==> config.mk <==
export PLATFORM = ihp-sg13g2
export DESIGN_NAME = fighter_motion_ctrl
export DESIGN_NICKNAME = d
export VERILOG_FILES = /design/src/rtl/fighter_pkg.sv /design/src/rtl/fighter_motion_ctrl_combo_detector.sv /design/src/rtl/fighter_motion_ctrl.sv
export SDC_FILE = /design/constraint.sdc
export NUM_CORES = 1
export LEC_CHECK = 0
export ABC_AREA = 1
export BUFFER_PORTS_ARGS = -buffer_cell sg13g2_buf_2
export CAP_MARGIN = 10
export CORE_MARGIN = 22
export CORE_UTILIZATION = 30
export CTS_CLUSTER_SIZE = 8
export DETAILED_ROUTE_END_ITERATION = 6
export PLACE_DENSITY_LB_ADDON = 0.05
export SLEW_MARGIN = 20
export SYNTH_ARGS = -nofsm -noshare
export SYNTH_HDL_FRONTEND = slang
export SYNTH_HIERARCHICAL = 1
export SYNTH_SLANG_ARGS = --single-unit
==> constraint.sdc <==
create_clock -name clk -period 1.87 [get_ports clk]
set_clock_uncertainty 0.2 [all_clocks]
set_input_delay 0.0935 -clock clk [delete_from_list [all_inputs] [get_ports clk]]
set_output_delay 0.0935 -clock clk [all_outputs]
set_load 0.03 [all_outputs]
==> src/rtl/fighter_pkg.sv <==
// Shared encodings and helpers for the fighter movement controller.
package fighter_pkg;

  localparam logic [1:0] CS_IDLE    = 2'b00;
  localparam logic [1:0] CS_ATTACK  = 2'b01;
  localparam logic [1:0] CS_SPECIAL = 2'b10;

  localparam int SCREEN_W = 96;
  localparam int SCREEN_H = 64;

  typedef enum logic [1:0] {
    ST_GROUND  = 2'd0,
    ST_AIR     = 2'd1,
    ST_ATTACK  = 2'd2,
    ST_SPECIAL = 2'd3
  } fsm_state_e;

  // Saturate a signed intermediate coordinate into an unsigned 7-bit range.
  function automatic logic [6:0] clamp_u7(input logic signed [7:0] v,
                                          input logic [6:0] lo,
                                          input logic [6:0] hi);
    logic signed [7:0] lo_s;
    logic signed [7:0] hi_s;
    lo_s = $signed({1'b0, lo});
    hi_s = $signed({1'b0, hi});
    if (v < lo_s)      return lo;
    else if (v > hi_s) return hi;
    else               return v[6:0];
  endfunction

endpackage

==> src/rtl/fighter_motion_ctrl_combo_detector.sv <==
// Tracks the left, down, right edge sequence that arms the special move.
module combo_detector
  import fighter_pkg::*;
#(
  parameter int COMBO_WINDOW = 10
) (
  input  logic clk,
  input  logic reset,
  input  logic frame_tick,
  input  logic left_edge,
  input  logic down_edge,
  input  logic right_edge,
  input  logic consume,
  output logic armed
);

  localparam int CW = $clog2(COMBO_WINDOW + 1);
  localparam logic [CW-1:0] WIN_FULL = CW'(COMBO_WINDOW);

  logic [1:0]    prog_q, prog_d;
  logic [CW-1:0] win_q, win_d;
  logic [1:0]    prog_eff;
  logic          expected_hit;
  logic          any_edge;

  always_comb begin
    // An expired window means progress no longer counts, even before it is cleared.
    prog_eff = (win_q == '0) ? 2'd0 : prog_q;
    any_edge = left_edge | down_edge | right_edge;
    case (prog_eff)
      2'd0:    expected_hit = left_edge  & ~down_edge & ~right_edge;
      2'd1:    expected_hit = down_edge  & ~left_edge & ~right_edge;
      2'd2:    expected_hit = right_edge & ~left_edge & ~down_edge;
      default: expected_hit = 1'b0;
    endcase

    prog_d = prog_q;
    win_d  = win_q;
    if (frame_tick) begin
      if (consume) begin
        prog_d = 2'd0;
        win_d  = '0;
      end else if (expected_hit) begin
        prog_d = prog_eff + 2'd1;
        win_d  = WIN_FULL;
      end else if (any_edge) begin
        prog_d = left_edge ? 2'd1 : 2'd0;
        win_d  = left_edge ? WIN_FULL : '0;
      end else if (win_q != '0) begin
        win_d = win_q - 1'b1;
      end else begin
        prog_d = 2'd0;
      end
    end
  end

  always_ff @(posedge clk) begin
    if (reset) begin
      prog_q <= 2'd0;
      win_q  <= '0;
    end else begin
      prog_q <= prog_d;
      win_q  <= win_d;
    end
  end

  assign armed = (prog_q == 2'd3) && (win_q != '0);

endmodule

==> src/rtl/fighter_motion_ctrl.sv <==
// Per-fighter movement/attack controller; every state update happens on frame_tick.
module fighter_motion_ctrl
  import fighter_pkg::*;
#(
  parameter int X_MIN         = 8,
  parameter int X_MAX         = 88,
  parameter int Y_GROUND      = 32,
  parameter int START_X       = 24,
  parameter bit START_MIRROR  = 1'b0,
  parameter int WALK_STEP     = 2,
  parameter int JUMP_V0       = 6,
  parameter int GRAVITY       = 1,
  parameter int ATTACK_TICKS  = 9,
  parameter int SPECIAL_TICKS = 15,
  parameter int COMBO_WINDOW  = 10
) (
  input  logic       clk,
  input  logic       reset,
  input  logic       frame_tick,
  input  logic       btn_left,
  input  logic       btn_right,
  input  logic       btn_up,
  input  logic       btn_down,
  input  logic       btn_attack,
  input  logic [6:0] opponent_x,
  output logic [6:0] x,
  output logic [6:0] y,
  output logic       in_air,
  output logic       is_moving,
  output logic [1:0] character_state,
  output logic       mirror
);

  localparam int X_HI      = (X_MAX < SCREEN_W) ? X_MAX : SCREEN_W - 1;
  localparam int Y_GND     = (Y_GROUND < SCREEN_H) ? Y_GROUND : SCREEN_H - 1;
  localparam int MAX_TICKS = (ATTACK_TICKS > SPECIAL_TICKS) ? ATTACK_TICKS : SPECIAL_TICKS;
  localparam int CNT_W     = $clog2(MAX_TICKS + 1);

  localparam logic [6:0]        X_LO7    = 7'(X_MIN);
  localparam logic [6:0]        X_HI7    = 7'(X_HI);
  localparam logic [6:0]        Y_GND7   = 7'(Y_GND);
  localparam logic [6:0]        START_X7 = 7'(START_X);
  localparam logic signed [7:0] STEP     = 8'(WALK_STEP);
  localparam logic signed [5:0] VY_JUMP  = 6'(-JUMP_V0);
  localparam logic signed [5:0] VY_GRAV  = 6'(GRAVITY);
  localparam logic [CNT_W-1:0]  ATK_LOAD = CNT_W'(ATTACK_TICKS - 1);
  localparam logic [CNT_W-1:0]  SPC_LOAD = CNT_W'(SPECIAL_TICKS - 1);

  fsm_state_e        st_q, st_d;
  logic [6:0]        x_q, x_d, y_q, y_d;
  logic signed [5:0] vy_q, vy_d;
  logic              in_air_q, in_air_d, moving_q, moving_d, mirror_q, mirror_d;
  logic [1:0]        cs_q, cs_d;
  logic [CNT_W-1:0]  cnt_q, cnt_d;
  logic [4:0]        prev_q, prev_d;

  logic [4:0]        btn_now, edges;
  logic              left_e, right_e, up_e, down_e, atk_e;
  logic              armed;
  logic signed [7:0] walk_delta, y_sum;
  logic [6:0]        x_walk;

  assign btn_now = {btn_left, btn_right, btn_up, btn_down, btn_attack};
  assign edges   = btn_now & ~prev_q;
  assign {left_e, right_e, up_e, down_e, atk_e} = edges;

  combo_detector #(.COMBO_WINDOW(COMBO_WINDOW)) u_combo (
    .clk        (clk),
    .reset      (reset),
    .frame_tick (frame_tick),
    .left_edge  (left_e),
    .down_edge  (down_e),
    .right_edge (right_e),
    .consume    (atk_e),
    .armed      (armed)
  );

  always_comb begin
    walk_delta = 8'sd0;
    if (btn_left && !btn_right)      walk_delta = -STEP;
    else if (btn_right && !btn_left) walk_delta = STEP;
    x_walk = clamp_u7($signed({1'b0, x_q}) + walk_delta, X_LO7, X_HI7);
    y_sum  = $signed({1'b0, y_q}) + $signed({{2{vy_q[5]}}, vy_q});

    st_d     = st_q;
    x_d      = x_q;
    y_d      = y_q;
    vy_d     = vy_q;
    in_air_d = in_air_q;
    moving_d = moving_q;
    mirror_d = mirror_q;
    cs_d     = cs_q;
    cnt_d    = cnt_q;
    prev_d   = prev_q;

    if (frame_tick) begin
      prev_d   = btn_now;
      moving_d = 1'b0;
      case (st_q)
        ST_GROUND: begin
          if (opponent_x < x_q)      mirror_d = 1'b1;
          else if (opponent_x > x_q) mirror_d = 1'b0;
          if (atk_e) begin
            st_d  = armed ? ST_SPECIAL : ST_ATTACK;
            cs_d  = armed ? CS_SPECIAL : CS_ATTACK;
            cnt_d = armed ? SPC_LOAD : ATK_LOAD;
          end else if (up_e) begin
            st_d     = ST_AIR;
            in_air_d = 1'b1;
            vy_d     = VY_JUMP;
          end else begin
            x_d      = x_walk;
            moving_d = (x_walk != x_q);
          end
        end
        ST_AIR: begin
          x_d = x_walk;
          if (y_sum >= $signed({1'b0, Y_GND7})) begin
            y_d      = Y_GND7;
            vy_d     = 6'sd0;
            in_air_d = 1'b0;
            st_d     = ST_GROUND;
          end else begin
            y_d  = clamp_u7(y_sum, 7'd0, Y_GND7);
            vy_d = vy_q + VY_GRAV;
          end
        end
        default: begin
          if (cnt_q == '0) begin
            st_d = ST_GROUND;
            cs_d = CS_IDLE;
          end else begin
            cnt_d = cnt_q - 1'b1;
          end
        end
      endcase
    end
  end

  always_ff @(posedge clk) begin
    if (reset) begin
      st_q     <= ST_GROUND;
      x_q      <= START_X7;
      y_q      <= Y_GND7;
      vy_q     <= 6'sd0;
      in_air_q <= 1'b0;
      moving_q <= 1'b0;
      mirror_q <= START_MIRROR;
      cs_q     <= CS_IDLE;
      cnt_q    <= '0;
      prev_q   <= 5'd0;
    end else begin
      st_q     <= st_d;
      x_q      <= x_d;
      y_q      <= y_d;
      vy_q     <= vy_d;
      in_air_q <= in_air_d;
      moving_q <= moving_d;
      mirror_q <= mirror_d;
      cs_q     <= cs_d;
      cnt_q    <= cnt_d;
      prev_q   <= prev_d;
    end
  end

  assign x               = x_q;
  assign y               = y_q;
  assign in_air          = in_air_q;
  assign is_moving       = moving_q;
  assign character_state = cs_q;
  assign mirror          = mirror_q;

endmodule

# After elaboration in Yosys (flattened, before gate mapping)
# Cells that the tools add are included.
[classes]
addsub = 6
n_lt_le_gt_ge = 7
n_eq_ne = 13
n_mux = 48
bitwise = 14
reduce_logical = 25
[ops]
columns = ["op", "count"]
rows = [
  ["$mux W7", 7],
  ["$mux W4", 7],
  ["$mux W2", 12],
  ["$reduce_and A4 Y1", 5],
  ["$mux W6", 3],
  ["$pmux W7 S2", 1],
  ["$pmux W6 S2", 1],
  ["$mux W1", 10],
  ["$ne A2 B2 Y1 const B", 5],
  ["$add A8 B6 Y8", 1],
  ["$add A8 B8 Y8", 1],
  ["$ge A8 B7 Y1 const B", 1],
  ["$gt A8 B7 Y1 const B", 1],
  ["$gt A8 B8 Y1 const B", 1],
  ["$logic_not A4 Y1", 2],
  ["$lt A8 B1 Y1 const B", 1],
  ["$lt A8 B5 Y1 const B", 1],
  ["$mux W8", 1],
  ["$pmux W2 S2", 2],
  ["$pmux W4 S2", 1],
  ["$reduce_bool A4 Y1", 2],
  ["$sub A4 B1 Y4 const B", 2],
  ["$gt A7 B7 Y1", 1],
  ["$lt A7 B7 Y1", 1],
  ["24 further kinds", 43],
]
[word_totals]
reg_bits = 42
input_bits = 15
output_inout_bits = 19
wordCells = 125

# Longest topological paths before layout
[logic_depth]
ltp_word = 12
depth_mapped = 19
depth_no_buf = 19

# Hierarchy
# The synthesis kept the hierarchy.
[modules_own_cells]
columns = ["module", "instances", "cells_per_inst", "area_each_um2", "seq_area_each_um2"]
rows = [
  ["fighter_motion_ctrl", 1, 340, 4287.3, 1714.6],
  ["combo_detector", 1, 64, 812.9, 293.9],
]

# Least setup slack after synthesis
# OpenSTA, ideal clock, no wires.
[synth_path]
kind = "reg2reg"
from = "register x_q[2], in the netlist x[2]"
to = "register moving_q, in the netlist is_moving"
setup_ns = 0.126
t_arrival_ns = 1.472
required_time_ns = 1.544
setup_slack_ns = 0.072
path_stages_with_launch = 16
path_buffers = 0
cell_sequence = "dfrbpq_1 -> xnor2_1 -> nand2_2 -> nand3_1 -> nand3_1 -> nand3_1 -> nand3_1 -> nand2_2 -> nand3_1 -> nand2_2 -> nand2_2 -> nand2_1 -> nor2b_2 -> nand2_2 -> nand2_2 -> a21oi_2"
[synth_between]
elab_chain_len = 8
word_cells_on_any_way = 9
[synth_rtl]
columns = ["item", "line_no", "text"]
rows = [
  ["from (decl)", "fighter_motion_ctrl.sv:50", "logic [6:0] x_q, x_d, y_q, y_d;"],
  ["from (signal assigned)", "fighter_motion_ctrl.sv:143", "x_q <= START_X7;"],
  ["from (signal assigned)", "fighter_motion_ctrl.sv:154", "x_q <= x_d;"],
  ["$add A8 B8 Y8", "fighter_motion_ctrl.sv:82", "x_walk = clamp_u7($signed({1'b0, x_q}) + walk_delta, X_LO7, X_HI7);"],
  ["$gt A8 B8 Y1", "fighter_pkg.sv:27", "else if (v > hi_s) return hi;"],
  ["$mux W7", "fighter_pkg.sv:27", ""],
  ["$mux W7", "fighter_pkg.sv:26", "if (v < lo_s) return lo;"],
  ["$ne A7 B7 Y1 (*)", "fighter_motion_ctrl.sv:113", "moving_d = (x_walk != x_q);"],
  ["$mux W1 (*)", "fighter_motion_ctrl.sv:107", "end else if (up_e) begin"],
  ["$mux W1 (*)", "fighter_motion_ctrl.sv:103", "if (atk_e) begin"],
  ["$mux W1 (*)", "fighter_motion_ctrl.sv:99", "case (st_q)"],
  ["to (signal assigned)", "fighter_motion_ctrl.sv:158", "moving_q <= moving_d;"],
  ["to (decl)", "fighter_motion_ctrl.sv:52", "logic in_air_q, in_air_d, moving_q, moving_d, mirror_q, mirror_d;"],
]
# Every way passes the cells marked *; elsewhere a longest branch is shown, timed or not.
# A chain may end at the register's enable or synchronous reset.

# Worst setup path in the final report
# Same ends and word-level chain as after synthesis.

==> summary.md <==
| Metric | Value |
|---|---|
| Max stage delay on crit path | `200 ps` |
| Slew HR | `0.898` |
| Syn Std Cell Area | `about 0.005 mm²` |
| First-pass GRT wire length | `approximately 17 mm` |
| Register bit total from synthesis | `41` |
| Final setup violation count | `0` |
| Final Slew Violations | `0` |
| Die Y | `approximately 170 µm` |
| Chip width | `~170 µm` |
| Leakage | `670 nW` |
| Status | `finished, final reports clean` |
| Logic pwr share | `0.234` |
| Hold Crit Depth | `6` |
| Largest net degree at the start of global routing | `9` |
| Flop pwr share | `0.583` |
| Critical path peak fanout | `5` |
| Min cycle time layout | `1790 ps` |
| Critical hold path startpoint | `opponent_x[6]` |
| Design Area, Final | `0.00619 mm²` |
| Clock power frac | `0.183` |
| Gr ovfl total | `0` |
| CTS buffer count | `9` |
| Well tap count | `0` |
| Initial antenna violation count | `0` |
| Hold Path Class | `in -> reg` |
| Drt pass-1 iters | `4` |
| Root Buffer Master | `buf_4` |
| Buf/Inv on CP | `0` |
| Routed Wire Length | `about 10 mm` |
| Startpoint Class | `register` |
| Cell count along the critical path | `16` |
| Core Area | `about 0.017 mm²` |
| Via-per-instance ratio | `5.28` |
| CTS Buffer Depth | `2` |
| Via count | `2,770` |
| Power density cells | `362 mW/mm²` |
| R2R depth | `16` |
| NetSw | `583 µW` |
| Syn_area_per_cell | `12.6 µm²` |
| Worst setup path endpoint | `is_moving` |
| Routed Antenna Nets | `0` |
| RSZ-0062 raised after global routing | `yes` |
| Fmax | `558 MHz` |
| Total of max-cap violations | `0` |
| Initial core utilization | `0.305` |
| Setup TNS | `0 ps` |
| Arrival @ worst endpoint | `about 1700 ps` |
| Sequential area share after synthesis | `0.394` |
| I/O pin count | `34` |
| Hold_ws | `around 19 ps` |
| DRC | `0` |
| CTS Sinks | `41` |
| RR Startpoint | `x[2]` |
| CP max stage cell | `dfrbpq_2` |
| Worst EP required | `between 1500 and 2000 ps` |
| Dpl hpwl | `around 8.4 mm` |
| Crit. Startpoint | `x[2]` |
| Die area | `around 0.030 mm²` |
| Port bufs | `32` |
| Overall power | `~2.2 mW` |
| Global Route Usage Sum | `0.0485` |
| Most used cell, CP | `nand2_2` |
| Worst-Margin Slew | `between 200 and 300 ps` |
| CTS tree | `built` |
| Final Net Count | `around 540` |
| Average wire per cell in the routed design | `19.8 µm` |
| Site Rows | `34` |
| Endpoint type of the worst setup path | `register` |
| Worst-case vdd ir drop | `3.99 mV` |
| Layout cell share with drive strength beyond 1 | `0.145` |
| R2R setup slack | `80 ps` |
| Vias in the first global route | `2,918` |
| Placed instance area | `0.00578 mm²` |
| Yosys cell types | `30` |
| Crit path max-delay family | `simple AND/OR/NAND/NOR gates` |
| Mapped Cells | `404` |
| Synth Warn # | `4` |
| Worst skew pair latency | `230 ps` |
| Ant. Diodes | `0` |
| Fill count | `1,142` |
| CTS H-tree lvls | `3` |
| P&R area growth vs syn | `21.3%` |
| Int Power | `1.65 mW` |
| Register clock-pin slew on the reported worst setup and hold paths | `50 ps` |
| Tcrit/Tclk final | `0.959` |
| Initial DRC count | `82` |
| Worst-path cell chain | `xnor2_1 -> nand2_2 -> nand3_1 -> nand3_1 -> nand3_1 -> nand2_2 -> nand2_2 -> nand3_1 -> nand2_2 -> nand3_1 -> nand2_1 -> nand2_1 -> nor2b_2 -> nand2_2 -> nand2_2 -> a21oi_2` |
| Max-fanout violation count | `0` |
| Type of the worst setup path | `reg -> reg` |
| RePlAce Congestion | `approximately 0.49` |
| Fin. Hold Viols | `0` |
| R2r endpoint | `is_moving` |
| Sw Ratio | `0.261` |
[cell usage after synthesis, drive strengths merged]
master  number  area (µm²)
nand2       76         599
inv         61         339
a21oi       57         533
nor2        43         327
dfrbpq      41        2010
o21ai       34         308
nand3       29         263
xnor2       11         160
xor2        11         160
nand2b       7        68.9
buf          6        43.5
nor3         6        61.7
nand4        5        54.4
nor2b        4        43.5
a22oi        3        32.5
and2         2        18.1
nor4         2        21.8
tiehi        2        14.5
a21o         1        12.7
a221oi       1        14.5
or2          1        9.07
tielo        1        7.26
[kinds of logic after synthesis]
kind of cell / count (synthesis) / synth area share
buffers and inverters: 67 / 0.0751
other: 3 / 0.00427
XOR/XNOR: 22 / 0.0626
AND/OR/NAND/NOR: 175 / 0.287
flip-flops: 41 / 0.394
AO/OA/AOI/OAI: 96 / 0.177
[layout by cell type (no fill, tap or decap)]
master / count
buf_4: 10
dlygate4sd3_1: 7
nand4_1: 5
nor4_1: 2
nor2_1: 39
xnor2_1: 11
a21o_1: 1
a21oi_1: 53
nor2b_2: 2
nand2_2: 17
xor2_1: 11
nor2b_1: 2
dfrbpq_2: 2
inv_2: 2
nand2b_2: 1
nor3_2: 1
tielo: 1
tiehi: 41
dfrbpq_1: 39
nor3_1: 5
o21ai_1: 34
nand2_1: 59
inv_1: 65
a22oi_1: 3
and2_1: 2
nor2_2: 4
inv_4: 1
buf_1: 32
buf_2: 32
a221oi_1: 1
nand2b_1: 6
a21oi_2: 4
or2_1: 1
nand3_1: 29
[power by group through the flow]
stage	Combinational (mW)	Clock, mW	Sequential [mW]
2_1_floorplan	0.328	0	1.34
3_3_place_gp	0.489	0	1.32
3_5_place_dp	0.489	0	1.32
4_1_cts	0.505	0.434	1.30
5_1_grt	0.597	0.473	1.31
6_report	0.524	0.409	1.30
[timing repair]
item	in CTS	in global routing
setup endpoints to repair	1	10
pin swaps	0	11
setup buffers	1	12
gates resized for setup	0	8
hold buffers	7	0
hold endpoints to repair	12	0
[state kept, by name, summed over array words and instances (netlist names)]
register and count:
x 7, u_combo/win_q 4, mirror 1, character_state 2, prev_q 5, cnt_q 4
vy_q 6, st_q 2, is_moving 1, u_combo/prog_q 2, in_air 1, y 6
[metal layers]
| metal | vias up | GRT usage | wire, µm |
|---|---|---|---|
| Metal5 | - | 0 | 0 |
| Metal4 | 0 | 0 | 49 |
| Metal1 | 1539 | - | - |
| Metal3 | 10 | 0.0823 | 4940 |
| Metal2 | 1221 | 0.115 | 5410 |
[worst min-delay path, delay by kind of cell]
kind            cells  cell delay, ps
compound gates      3             160
buf+inv             2             100
simple gates        1              40
[per-stage QoR]
| stage | util | cells | worst slack [ps] |
|---|---|---|---|
| 6_report | 0.370 | 525 | 76.6 |
| 3_5_place_dp | 0.345 | 489 | -40.6 |
| 5_1_grt | 0.370 | 525 | -69.3 |
| 2_1_floorplan | - | 443 | 71.6 |
| 3_3_place_gp | 0.345 | 489 | 10.0 |
| 4_1_cts | 0.363 | 513 | 5.82 |
[worst min-delay path by stage]
stage / end / slack, ps
2_1_floorplan: u_combo/win_q[2] / -50
3_3_place_gp: u_combo/win_q[3] / 70
3_5_place_dp: u_combo/win_q[0] / 70
4_1_cts: mirror / 10
5_1_grt: mirror / 40
6_report: mirror / 20
[final cells by class]
class	count	area (µm²)	area share
Clock buffer	9	131	0.0211
Clock inverter	7	38.1	0.00616
Inverter	61	341	0.0551
Multi-Input combinational cell	293	2710	0.438
Sequential cell	41	2010	0.325
Tie cell	42	305	0.0493
Timing Repair Buffer	72	651	0.105
(Power assumes the default switching activity.)
